==> config.mk <==
export PLATFORM = asap7
export DESIGN_NAME = mem2apb_bridge
export DESIGN_NICKNAME = d
export VERILOG_FILES = /design/src/rtl/mem2apb_bridge.sv
export SDC_FILE = /design/constraint.sdc
export NUM_CORES = 1
export LEC_CHECK = 0
export ABC_CLOCK_PERIOD_IN_PS = 200
export BUFFER_PORTS_ARGS = -buffer_cell BUFx4_ASAP7_75t_R
export CORE_ASPECT_RATIO = 0.9
export CORE_UTILIZATION = 45
export CORNER = TC
export CTS_CLUSTER_DIAMETER = 30
export CTS_CLUSTER_SIZE = 30
export DETAILED_ROUTE_END_ITERATION = 12
export HOLD_SLACK_MARGIN = 2.0
export PLACE_DENSITY = 0.81
export SLEW_MARGIN = 0
export SYNTH_ARGS = -nofsm -noshare
export SYNTH_HDL_FRONTEND = slang
export SYNTH_SLANG_ARGS = --single-unit
export TNS_END_PERCENT = 50
==> constraint.sdc <==
# times in ps, capacitances in fF
create_clock -name PCLK -period 200 [get_ports PCLK]
set_clock_uncertainty 20 [all_clocks]
set_input_delay 20 -clock PCLK [delete_from_list [all_inputs] [get_ports PCLK]]
set_output_delay 20 -clock PCLK [all_outputs]
set_load 0.5 [all_outputs]
==> src/rtl/mem2apb_bridge.sv <==
`default_nettype none
// +----------------------------------------------------------------------------+
// | Module   : mem2apb_bridge                                                  |
// | Purpose  : Single-outstanding CPU request port to APB master bridge.       |
// | Revision : 1.0 - initial release                                           |
// +----------------------------------------------------------------------------+
module mem2apb_bridge #(
  parameter int DATA_WIDTH = 32,
  parameter int ADDR_WIDTH = 32,
  parameter int TIMEOUT    = 16
) (
  input  logic                  PCLK,
  input  logic                  PRESET,
  input  logic                  req_valid,
  output logic                  req_ready,
  input  logic                  req_write,
  input  logic [ADDR_WIDTH-1:0] req_addr,
  input  logic [DATA_WIDTH-1:0] req_wdata,
  output logic                  rsp_valid,
  output logic [DATA_WIDTH-1:0] rsp_rdata,
  output logic                  rsp_err,
  output logic                  PSEL,
  output logic                  PENABLE,
  output logic                  PWRITE,
  output logic [ADDR_WIDTH-1:0] PADDR,
  output logic [DATA_WIDTH-1:0] PWDATA,
  input  logic                  PREADY,
  input  logic [DATA_WIDTH-1:0] PRDATA
);

  localparam int              c_CW       = (TIMEOUT > 0) ? $clog2(TIMEOUT + 1) : 1;
  localparam int              c_LAST_INT = (TIMEOUT > 0) ? TIMEOUT - 1 : 0;
  localparam logic [c_CW-1:0] c_LAST     = c_CW'(c_LAST_INT);
  localparam bit              c_TO_EN    = (TIMEOUT > 0);

  typedef enum logic [1:0] {
    IDLE   = 2'd0,
    SETUP  = 2'd1,
    ACCESS = 2'd2,
    ERRRSP = 2'd3
  } state_t;

  state_t                r_state;
  state_t                w_next;

  logic                  r_write;
  logic [ADDR_WIDTH-1:0] r_addr;
  logic [DATA_WIDTH-1:0] r_wdata;
  logic [c_CW-1:0]       r_wait_cnt;

  logic                  r_rsp_valid;
  logic                  r_rsp_err;
  logic [DATA_WIDTH-1:0] r_rsp_rdata;

  logic                  w_accept;
  logic                  w_misaligned;
  logic                  w_timeout;
  logic                  w_active;
  logic                  w_rsp_valid;
  logic                  w_rsp_err;
  logic [DATA_WIDTH-1:0] w_rsp_rdata;

  // Ready is masked by the reset input so nothing is accepted while held in reset.
  assign req_ready    = (r_state == IDLE) && !PRESET;
  assign w_accept     = req_valid && req_ready;
  assign w_misaligned = (req_addr[1:0] != 2'b00);

  // Fires on the last permitted waiting cycle; PREADY is checked first in the FSM.
  assign w_timeout    = c_TO_EN && (r_wait_cnt == c_LAST);

  always_ff @(posedge PCLK) begin
    if (PRESET) begin
      r_state <= IDLE;
    end else begin
      r_state <= w_next;
    end
  end

  always_comb begin
    w_next      = r_state;
    w_rsp_valid = 1'b0;
    w_rsp_err   = 1'b0;
    w_rsp_rdata = '0;
    case (r_state)
      IDLE: begin
        if (w_accept) begin
          w_next = w_misaligned ? ERRRSP : SETUP;
        end
      end
      SETUP: begin
        w_next = ACCESS;
      end
      ACCESS: begin
        if (PREADY) begin
          w_next      = IDLE;
          w_rsp_valid = 1'b1;
          w_rsp_rdata = r_write ? '0 : PRDATA;
        end else if (w_timeout) begin
          w_next      = IDLE;
          w_rsp_valid = 1'b1;
          w_rsp_err   = 1'b1;
        end
      end
      ERRRSP: begin
        w_next      = IDLE;
        w_rsp_valid = 1'b1;
        w_rsp_err   = 1'b1;
      end
      default: begin
        w_next = IDLE;
      end
    endcase
  end

  always_ff @(posedge PCLK) begin
    if (PRESET) begin
      r_write     <= 1'b0;
      r_addr      <= '0;
      r_wdata     <= '0;
      r_wait_cnt  <= '0;
      r_rsp_valid <= 1'b0;
      r_rsp_err   <= 1'b0;
      r_rsp_rdata <= '0;
    end else begin
      if (w_accept) begin
        r_write <= req_write;
        r_addr  <= req_addr;
        r_wdata <= req_wdata;
      end
      // Held at zero outside ACCESS, so it is already clear on entry.
      if (r_state != ACCESS) begin
        r_wait_cnt <= '0;
      end else if (!PREADY && c_TO_EN) begin
        r_wait_cnt <= r_wait_cnt + c_CW'(1);
      end
      r_rsp_valid <= w_rsp_valid;
      r_rsp_err   <= w_rsp_err;
      r_rsp_rdata <= w_rsp_rdata;
    end
  end

  assign w_active  = (r_state == SETUP) || (r_state == ACCESS);
  assign PSEL      = w_active;
  assign PENABLE   = (r_state == ACCESS);
  assign PWRITE    = w_active && r_write;
  assign PADDR     = w_active ? r_addr  : '0;
  assign PWDATA    = w_active ? r_wdata : '0;

  assign rsp_valid = r_rsp_valid;
  assign rsp_err   = r_rsp_err;
  assign rsp_rdata = r_rsp_rdata;

endmodule
`default_nettype wire

---- After elaboration in Yosys (flattened, before gate mapping) ----
Cells that the tools add are included.
word-level totals
  flip-flop bits (word level) ............. 106
  bits of input ports ..................... 101
  output and inout bits ................... 102
  word-level logic and storage cells ...... 40
cells by class
  add/subtract/negate cells ............... 1
  eq/ne operators ......................... 7
  mux-type cells .......................... 12
  bitwise operators ....................... 2
  reduce and logical (&&, ||, !) cells .... 10
operators with widths
  operator                                                                number
  32-bit two-way mux                                                      2
  2-bit two-way mux                                                       4
  2-bit one-hot mux with 4 select lines                                   1
  5-bit by 1-bit adder with 5-bit output (second input constant)          1
  5-bit by 4-bit equality test with 1-bit output (second input constant)  1
  2-bit equality test (second input constant)                             2
  2-bit != test (second input constant)                                   2
  1-bit one-hot mux with 2 select lines                                   2
  4-bit OR reduction                                                      1
  1-bit logical AND                                                       3
  1-bit two-way mux                                                       3
  3-bit by 1-bit != test with 1-bit output (second input constant)        1
  2-bit by 1-bit equality test with 1-bit output (second input constant)  1
  2-bit zero test                                                         1
  1-bit inverter                                                          2
  2-bit AND reduction                                                     1
  2-bit nonzero test                                                      1
  2-bit OR reduction                                                      1
  1-bit zero test                                                         1
  1-bit logical OR                                                        1

---- Depth between registers and ports, before layout ----
Gate-level depths: netlist of the first run.
  depth after elaboration ................. 5
  depth in mapped cells ................... 6
  depth with buffers taken out ............ 3

---- Worst setup path after synthesis of the first run ----
OpenSTA, ideal clock, no wires.
  path type ............................... reg-to-reg
  start ................................... register r_state[1]
  end ..................................... register r_rsp_rdata[10] (netlist: rsp_rdata[10])
  library setup time ...................... 16.8 ps
  arrival time ............................ 191.7 ps
  data required time ...................... 163.2 ps
  setup slack ............................. -28.6 ps
  stages on the path, launching flop included .. 7
  path buffers ............................ 3
  clock period less this slack ............ 228.6 ps
  cell sequence ........................... DFFHQNx1 BUFx6f INVx5 BUFx12f AND5x2 BUFx3 AND2x2
between the ends
  cells in the longest elaborated chain, start to end .. 3
ends and longest elaborated chain
  item                          RTL line  RTL
  start, declared               43        state_t r_state;
  start signal, assigned        75        r_state <= w_next;
  2-bit equality test           84        case (r_state)
  1-bit inverter (no line)      n/a
  4-bit OR reduction (no line)  n/a
  end signal, assigned          138       r_rsp_rdata <= w_rsp_rdata;
  end, declared                 53        logic [DATA_WIDTH-1:0] r_rsp_rdata;
Every way passes these cells.
A chain may end at the register's enable or synchronous reset.

---- Worst setup path after layout of the first run ----
  start ................................... register r_state[1]
  end ..................................... output PWDATA[9]
between the ends
  cells in the longest elaborated chain, start to end .. 3
  elaborated cells between the ends (all ways) .. 4
  those cells by class .................... 2 x eq/ne; 1 x mux; 1 x reduce/logical
ends and longest elaborated chain
  item                                                                                          RTL line  RTL
  2-bit by 1-bit equality test with 1-bit output / 2-bit equality test (equally long branches)  142       assign w_active = (r_state == SETUP) || (r_state == ACCESS);
  1-bit logical OR (*)                                                                          142
  32-bit two-way mux (*)                                                                        147       assign PWDATA = w_active ? r_wdata : '0;
  end, declared                                                                                 26        output logic [DATA_WIDTH-1:0] PWDATA,
Every way passes the cells marked *; elsewhere a longest branch is shown, timed or not.

==> impl_results.md, run 1 <==
* Status: finished, violations left
* Failing checks: negative setup slack
* Global route overflow at 0
* MaxCap Viol Count at 0
* Synth-to-layout area growth at 74.4%
* Sink Count at 106
* Setup WS post-layout at -104 ps
* DR vias/cell at just under 7
* Crit-path slowest cell: DFFHQNx2
* CP Class: reg2out
* Crit path largest cell delay at ~64 ps
* VDD IR max at 9090 µV
* Clock Latency Late Sink at about 68 ps
* Highest clock rate at ~3.3 GHz
* Startpoint type of the worst setup path: flip-flop
* Per-cell routed wire length at 2.49 µm
* Crit path DAT at 264 ps
* DRT iter0 DRCs at between 150 and 200
* Sequential fraction of the synthesis area at 0.455
* Post-synthesis register bit count at 106
* Post-DP HPWL at around 1300 µm
* Final Non-Filler Cells at 1021
* Final Hold Fails at 0
* Yosys warns at 1
* Tightest Pin Transition at between 100 and 150 ps
* Clk pin slew, worst setup/hold paths at roughly 35 ps
* Final setup viols at 180
* Final instance area at approximately 120 µm²
* Min-Delay Path Class: in2reg
* Die W at 15.0 µm
* Global placement routability congestion at 0.561
* Total Wirelength at between 2000 and 3000 µm
* Max-Slew Margin vs Limit at 0.687
* Final min period at approximately 300 ps
* All-Layer GR Usage at 0.138
* Final period util at 1.52
* Largest net degree at the start of global routing at 42
* Routed via count at 7059
* CP delay by family, top: buffers and inverters
* CTS root buffer: BUFx4
* # DRC at 0
* N_diodes at 0
* Required @ worst endpoint at roughly 160 ps
* Num CTS Buffers at 9
* Buf/Inv on CP at 3
* Die Area at 204 µm²
* Layout Utilization at 0.810
* Detailed Routing Iterations Pass 1 at 3
* Largest fanout on the critical path at 8
* Share of layout cells above drive strength 1 at 0.661
* CTS tree: built
* First-pass GRT wire length at between 3000 and 4000 µm
* Syn nets at between 600 and 700
* Syn_area_per_cell at between 0.1 and 0.15 µm²
* Die height at about 14 µm
* Starting Density at 0.464
* Fin nets at slightly above 1000
* Buffers on Ports at around 200
* CTS Buffer Depth at 2
* Leakage power at 135 nW
* Total power at 1.63 mW
* Mapped Area at 68.0 µm²
* Synth unique cells at 25
* Placed Area at 91.2 µm²
* Cell Chain, Critical Path: XNOR2x2, BUFx6f, BUFx12f, NOR2x1, BUFx4
* Post-synthesis instance total at between 500 and 600
* Core ar. at approximately 150 µm²
* Rows at 42
* Number of global-route vias before repair at between 6000 and 7000
* CTS H-Tree Depth at 3
* Most frequent cells in the layout: BUFx2 (172), BUFx4 (142), DFFHQNx1 (105), INVx1 (102), BUFx6f (70)
* Placed instance count at 793
* Power Dens Cells at ~14000 nW/µm²
* DRT antenna net count at 0
* Place WS at -53.4 ps
* Commonest non-fill, non-tap cell in the layout: BUFx2
* # IOs at approximately 200
* Max-slew violations at 0
* RSZ-0062 raised after global routing: yes
* CP endpoint kind: output pin
[flip-flops by register name, summed over array words and instances, names as in the netlist]
| signal | cells |
|---|---|
| r_addr | 32 |
| r_state | 2 |
| r_wait_cnt | 5 |
| r_wdata | 32 |
| r_write | 1 |
| rsp_err | 1 |
| rsp_rdata | 32 |
| rsp_valid | 1 |
[worst register-to-register path, stage by stage, from the launching register on]
cell	delay (ps)
DFFHQNx2	64
BUFx3	22
BUFx6f	16
BUFx6f	16
BUFx12f	16
BUFx6f	14
AND4x2	47
BUFx6f	30
OA211x2	30
[final timing paths]
kind                    start            to  slack [ps]  cells after the start
hold / removal      PRDATA[0]  rsp_rdata[0]           2                      5
setup reg to reg   r_state[1]   r_wdata[18]         -89                      8
setup / recovery   r_state[1]     PWDATA[9]        -104                      5
hold reg to reg   r_wdata[10]   r_wdata[10]          61                      2
[synthesized netlist by cell type]
library cell  count  area share
INVx2             2      0.0017
AND2x2           36       0.046
AND3x1            6      0.0077
AND5x2            1      0.0043
OR5x1            67        0.11
BUFx6f            9       0.019
OA21x2            3      0.0045
NAND2x1           2      0.0026
BUFx2            29       0.031
OAI21x1           1      0.0017
BUFx3            13       0.017
XOR2x2            1      0.0024
OR4x1             1      0.0015
OR3x1             1      0.0013
XNOR2x2           1      0.0024
INVx1           102       0.066
NOR2x1           67       0.086
OA211x2          66        0.11
AOI211x1          1      0.0026
DFFHQNx1        106        0.45
AND4x1            1      0.0015
AO21x1            1      0.0013
INVx5             2      0.0030
BUFx4f            1      0.0017
BUFx12f           3       0.012
[area by class of cell]
type                       count  area, µm²
fill                         499       27.8
timing repair buffer         453       47.9
inverter                     106       4.84
multi-input combinational    257       30.2
clock buffer                  14       1.95
sequential                   106       30.9
tap                           84       2.45
clock inverter                 1      0.321
[cells by family after synthesis]
group	synth area share
flip-flops	0.455
AO/OA/AOI/OAI	0.123
buffers and inverters	0.151
AND/OR/NAND/NOR	0.266
XOR/XNOR	0.00472
[power breakdown]
part	internal (mW)	switching, mW	leakage, nW
clock	0.191	0.217	2.75
sequential	0.674	0.0311	23.6
combinational	0.312	0.205	109
total	1.18	0.453	135
[through the flow]
step	TNS [ps]	hold WS (ps)
2_1_floorplan	-2624	4.74
3_3_place_gp	-6845	29.6
3_5_place_dp	-7289	29.7
4_1_cts	-12201	2.09
5_1_grt	-16212	1.69
6_report	-14984	2.38
[metal layers]
metal  track usage  wire, µm  up-vias  part of all wire
M6               0         0        0                 0
M4          0.0430       294      110              0.12
M2           0.287       849     3712              0.33
M3           0.294      1290      650              0.51
M1               -         -     2587                 -
M5          0.0438       109        0             0.043
M7               0         0        -                 0
[repair_timing]
action / CTS / global route
gates cloned: 20 / 3
hold endpoints to repair: 104 / 5
hold buffers: 166 / 5
gates resized for setup: 163 / 86
pin swaps: 12 / 29
endpoints found under the setup margin: 173 / 208
setup buffers: 10 / 11
Power figures use the tool's default switching activity.
==> run 2, diff against run 1 <==
--- a/config.mk
+++ b/config.mk
@@ -7,8 +7,10 @@
 export LEC_CHECK = 0
 export ABC_CLOCK_PERIOD_IN_PS = 200
 export BUFFER_PORTS_ARGS = -buffer_cell BUFx4_ASAP7_75t_R
+export CELL_PAD_IN_SITES_DETAIL_PLACEMENT = 1
+export CELL_PAD_IN_SITES_GLOBAL_PLACEMENT = 1
 export CORE_ASPECT_RATIO = 0.9
-export CORE_UTILIZATION = 45
+export CORE_UTILIZATION = 34
 export CORNER = TC
 export CTS_CLUSTER_DIAMETER = 30
 export CTS_CLUSTER_SIZE = 30
==> run 2 against run 1 <==
  * The run still ends with negative setup slack unresolved
  * Wire length rose by 19%
  * Sequential power increased by 0.7%
  * Critical path depth did not move
  * Register-to-register slack better by 15 ps
  * Critical path type unchanged
  * Largest cell class unchanged
  * Worst hold slack better by 1.9 ps
  * Via count increased by 2.3%
  * Clock power down 14%
  * Core utilization shrank 17 points
==> impl_results.md, run 2 (same netlist as run 1, synthesis figures left out) <==
* Detailed Routing Iterations Pass 1 at 4 (+1)
* Place WS at -43.7 ps (+9.66 ps)
* Rows at 49 (+17%)
* Status: finished, violations left
* Leakage power at 150 nW (+11%)
* Clk pin slew, worst setup/hold paths at 33 ps (-2 ps)
* Internal power at 1.16 mW (-1.6%)
* Setup WS post-layout at -107 ps (-3.33 ps)
* NetSw at 0.498 mW (+9.8%)
* All-Layer GR Usage at 0.123 (-0.0150)
* Final min period at 307 ps (+3.33 ps)
* # DRC at 0 (unchanged)
* Core ar. at 196 µm² (+34%)
* Per-cell routed wire length at 2.88 µm (+16%)
* DR vias/cell at 6.88 (-0.44%)
* M3 WL at 1570 µm (+22%)
* RSZ-0062 raised after global routing: yes
* DRT antenna net count at 0 (unchanged)
* Crit path DAT at 267 ps (+3 ps)
* Logic pwr share at 0.359 (+0.042)
* Sink Count at 106 (unchanged)
* DR top layer: M5
* Die Area at 261 µm² (+28%)
* CTS H-Tree Depth at 3 (unchanged)
* CP Class: reg2out
* # IOs at 203 (unchanged)
* Clock network fraction of design power at 0.212 (-0.038)
* MaxCap Viol Count at 0 (unchanged)
* Fin nets at 1047 (+1.3%)
* Largest net degree at the start of global routing at 43 (+2.4%)
* Buffers on Ports at 202 (unchanged)
* Sw Ratio at 0.301 (+0.0226)
* DRT M2 WL at 1060 µm (+24%)
* Failing checks: negative setup slack
* Global route overflow at 0 (unchanged)
* Synth-to-layout area growth at 85.3%
* CTS Buffer Depth at 2 (unchanged)
* DRT iter0 DRCs at 133 (-23%)
* First-pass GRT wire length at 3980 µm (+13%)
* Starting Density at 0.346 (-0.118)
* Post-DP HPWL at 1410 µm (+9.6%)
* N_diodes at 0 (unchanged)
* Final setup viols at 188 (+4.4%)
* Min-Delay Path Class: in2reg
* Max-slew violations at 0 (unchanged)
* Global placement routability congestion at 0.539 (-3.9%)
* CTS root buffer: BUFx4
* Number of global-route vias before repair at 6750 (+1.9%)
* Power Dens Cells at 13100 nW/µm² (-4.5%)
* Routed via count at 7221 (+2.3%)
* Share of layout cells above drive strength 1 at 0.697 (+0.0365)
* Total Wirelength at 3030 µm (+19%)
* Die W at 16.9 µm (+13%)
* Tightest Pin Transition at 84.5 ps (-15.6 ps)
* Clock Latency Late Sink at 67 ps (about the same)
* Required @ worst endpoint at 160 ps (about the same)
* Num CTS Buffers at 9 (unchanged)
* Max-Slew Margin vs Limit at 0.736 (+0.0489)
* Layout Utilization at 0.641 (-0.169)
* Most frequent cells in the layout: BUFx2 (179), BUFx4 (110), DFFHQNx1 (106), INVx1 (101), BUFx6f (92)
* Die height at 15.4 µm (+13%)
* CP endpoint kind: output pin
* Final period util at 1.54 (+0.0166)
* Startpoint type of the worst setup path: flip-flop
* CTS tree: built
* Final Hold Fails at 0 (unchanged)
* VDD IR max at 5310 µV (-42%)
* Commonest non-fill, non-tap cell in the layout: BUFx2
* Highest clock rate at 3.26 GHz (-1.1%)
* Largest fanout on the critical path at 6 (-2)
* M4 routed WL at 288 µm (-2.0%)
* Sequential share of power at 0.429 (-0.003)
## run 2: worst paths after layout
check	from	endpoint	slack (ps)	cells past startpoint
max	r_state[1]	PWDATA[8]	-107	5
min	PRDATA[24]	rsp_rdata[24]	4	5
max reg2reg	r_state[1]	r_wdata[29]	-74	7
min reg2reg	r_wait_cnt[3]	r_wait_cnt[3]	62	3
## run 2: critical path: stages, from the launching register on
cell,delay [ps]
DFFHQNx1,62
XNOR2x2,50
BUFx12f,27
BUFx16f,25
NOR2x2,13
BUFx6f,18
## run 2: layout make-up
type                    count  area [µm²]
fillers                  1406        70.5
repair buffers            465        53.2
multi-input cells         256        31.7
flip-flops and latches    106        30.9
inverters                 106        4.94
well taps                  98        2.86
clock buffers              12        1.31
clock inverters             4       0.787
repair inverters            2       0.306
## run 2: power by group through the flow
stage                     Combinational [mW]  Clock, mW  Sequential [mW]
after floorplan                        0.208          0            0.724
after global placement                 0.300          0            0.726
after detailed placement               0.304          0            0.727
after CTS                              0.522      0.347            0.707
after global routing                   0.611      0.368            0.712
final                                  0.594      0.351            0.710
## run 2: layer usage
layer,up-vias,track usage
M7,-,0
M6,0,0
M5,0,0.0329
M4,117,0.0361
M3,573,0.263
M2,3920,0.260
M1,2611,-
## run 2: stage by stage
stage | instances | TNS [ps] | hold WS (ps) | total power, mW | cell area (µm²)
final | 1049 | -13706 | 4.26 | 1.66 | 126
after global routing | 1049 | -15175 | -0.275 | 1.69 | 126
after CTS | 1013 | -12139 | 2.45 | 1.58 | 119
after detailed placement | 800 | -5360 | 29.7 | 1.03 | 91.1
after global placement | 800 | -5061 | 29.6 | 1.03 | 91.1
after floorplan | 523 | -2624 | 4.74 | 0.932 | 70.0
## run 2: repair_timing
item / 4_1_cts / 5_1_grt
cloned: 21 / 15
hold buffers: 167 / 11
gates resized for setup: 277 / 102
pin swaps: 16 / 13
setup buffers: 10 / 11
endpoints found under the setup margin: 177 / 208
hold endpoints to repair: 105 / 11
==> run 3, diff against run 2 <==
--- a/config.mk
+++ b/config.mk
@@ -16,6 +16,7 @@
 export CTS_CLUSTER_SIZE = 30
 export DETAILED_ROUTE_END_ITERATION = 12
 export HOLD_SLACK_MARGIN = 2.0
+export MAX_ROUTING_LAYER = M5
 export PLACE_DENSITY = 0.81
 export SLEW_MARGIN = 0
 export SYNTH_ARGS = -nofsm -noshare
==> run 3 against run 2 <==
  * The run still ends with negative setup slack unresolved
  * Final area hardly changed
  * Combinational power shrank 3.7%
  * Via count hardly changed
  * Worst setup slack got worse by 5.9 ps
  * Largest power group unchanged
==> impl_results.md, run 3 (same netlist as run 1, synthesis figures left out) <==
* Max-slew violations at 0 (unchanged)
* Final setup viols at 196 (+4.3%)
* CTS H-Tree Depth at 3 (unchanged)
* Min-Delay Path Class: in2reg
* Largest net degree at the start of global routing at 43 (unchanged)
* DR vias/cell at 6.66 (-3.2%)
* Final min period at 313 ps (+5.95 ps)
* Hold Startpoint: req_wdata[31]
* Cell Chain, Critical Path: XNOR2x2, BUFx6f, BUFx12f, NOR2x1, BUFx4
* CP delay by family, top: buffers and inverters
* Fin nets at 1083 (+3.4%)
* VDD IR max at 4370 µV (-18%)
* R2r endpoint: r_addr[22]
* FF-to-FF path depth at 6 (-1)
* Fill count at 1431 (+1.8%)
* Status: finished, violations left
* Buffers on Ports at 202 (unchanged)
* MaxCap Viol Count at 0 (unchanged)
* First-pass GRT wire length at 3730 µm (-6.3%)
* Hold endpoint: r_wdata[31]
* Routed via count at 7228 (+0.097%)
* Die W at 16.9 µm (unchanged)
* DRT iter0 DRCs at 142 (+6.8%)
* Reg-to-Reg Start: r_state[1]
* N_diodes at 0 (unchanged)
* Post-DP HPWL at 1390 µm (-1.6%)
* Die Area at 261 µm² (unchanged)
* Final Hold Fails at 0 (unchanged)
* R2R Setup Slk at -78 ps (-4 ps)
* Commonest non-fill, non-tap cell in the layout: BUFx2
* Hold Path Depth at 4 (-1)
* Global placement routability congestion at 0.575 (+6.7%)
* Startpoint type of the worst setup path: flip-flop
* CP Class: reg2out
* Rows at 49 (unchanged)
* CTS tree: built
* Global route overflow at 0 (unchanged)
* # IOs at 203 (unchanged)
* Crit path largest cell delay at 62 ps (about the same)
* Setup WS post-layout at -113 ps (-5.95 ps)
* Per-cell routed wire length at 2.73 µm (-5.3%)
* Final period util at 1.57 (+0.0297)
* CTS root buffer: BUFx4
* Clock Latency Late Sink at 69 ps (+2 ps)
* RSZ-0062 raised after global routing: yes
* CTS Buffer Depth at 2 (unchanged)
* Layout Utilization at 0.642 (about the same)
* Required @ worst endpoint at 160 ps (about the same)
* # DRC at 0 (unchanged)
* Starting Density at 0.346 (unchanged)
* Area of the multi-input gates at 31.0 µm² (-2.0%)
* Leakage power at 147 nW (-2.2%)
* Max-Slew Margin vs Limit at 0.717 (-0.0192)
* Placed Area at 91.1 µm² (unchanged)
* Most frequent cells in the layout: BUFx2 (225), BUFx4 (128), DFFHQNx1 (106), INVx1 (101), BUFx6f (72)
* Core ar. at 196 µm² (unchanged)
* Synth-to-layout area growth at 85.5% (about the same)
* Failing checks: negative setup slack
* Highest clock rate at 3.19 GHz (-1.9%)
* Die height at 15.4 µm (unchanged)
* CP endpoint kind: output pin
* TNS Setup at -13782 ps (-76.2 ps)
* Sequential cell area at 30.9 µm² (unchanged)
* Tightest Pin Transition at 90.7 ps (+6.16 ps)
* All-Layer GR Usage at 0.147 (+0.0241)
* Buf/Inv on CP at 3 (unchanged)
* Clk pin slew, worst setup/hold paths at 33 ps (about the same)
* Share of layout cells above drive strength 1 at 0.690 (-0.00719)
* Sink Count at 106 (unchanged)
* Largest fanout on the critical path at 10 (+4)
* Crit-path slowest cell: DFFHQNx1
* Total Wirelength at 2960 µm (-2.0%)
* Power Dens Cells at 13000 nW/µm² (-1.3%)
* Crit path DAT at 273 ps (+6 ps)
* Total power at 1.64 mW (-1.2%)
* Number of global-route vias before repair at 6652 (-1.5%)
* Detailed Routing Iterations Pass 1 at 4 (unchanged)
* Final instance area at 126 µm² (about the same)
* Num CTS Buffers at 9 (unchanged)
* DRT antenna net count at 0 (unchanged)
run 3: cell types whose count changed in the layout (fill, tap and decap cells not counted), moves of 3 or more:
cell	previous run	this run
NOR2x1	2	21
AND2x4	16	22
NOR2x2	65	46
BUFx12f	40	35
BUFx2	179	225
INVx3	3	0
AND2x2	20	14
BUFx6f	92	72
BUFx4	110	128
run 3: through the flow:
stage	worst slack [ps]	hold slack, ps	cells
6_report	-113	5.58	1085
5_1_grt	-122	-0.116	1085
4_1_cts	-107	-15.2	1010
3_5_place_dp	-39.5	29.8	800
3_3_place_gp	-41.0	29.6	800
2_1_floorplan	-22.7	4.74	523
run 3: cell type report:
class                           instances  area share
Sequential cell                       106       0.245
Clock inverter                          6     0.00914
Timing Repair Buffer                  502       0.428
Multi-Input combinational cell        256       0.246
Inverter                              106      0.0393
Clock buffer                           10     0.00786
Tap cell                               98      0.0227
Timing Repair inverter                  1     0.00150
run 3: worst max path at each step:
stage          cells past startpoint       start    endpoint
2_1_floorplan                      5  r_state[0]  r_addr[29]
3_3_place_gp                       4  r_state[1]  PWDATA[13]
3_5_place_dp                       4  r_state[1]  r_wdata[8]
4_1_cts                            4  r_state[1]   PWDATA[8]
5_1_grt                            5  r_state[1]  PWDATA[11]
6_report                           5  r_state[1]   PADDR[31]
run 3: layer usage:
metal,track usage,share of wire,wire length [µm],vias up
M4,0.0441,0.089,264,113
M7,-,0,0,-
M5,0.0305,0.034,102,0
M3,0.238,0.53,1570,502
M1,-,-,-,2683
M2,0.234,0.35,1020,3930
M6,-,0,0,0
run 3: report_power, final:
part	total, mW	switching, mW	internal [mW]
combinational	0.572	0.228	0.345
clock	0.357	0.246	0.111
sequential	0.706	0.0329	0.673
run 3: worst reg2reg max path, stage delays in order (launching register included):
cell	delay, ps
DFFHQNx1	62
BUFx3	23
BUFx3	18
BUFx6f	18
AND4x2	49
BUFx12f	27
OA211x2	51
run 3: repair_timing:
item / in CTS / in global routing
endpoints found under the setup margin: 205 / 208
gates resized for setup: 122 / 190
hold buffers: 169 / 55
hold endpoints to repair: 106 / 38
cloned: 17 / 12
pin swaps: 22 / 34
setup buffers: 8 / 13
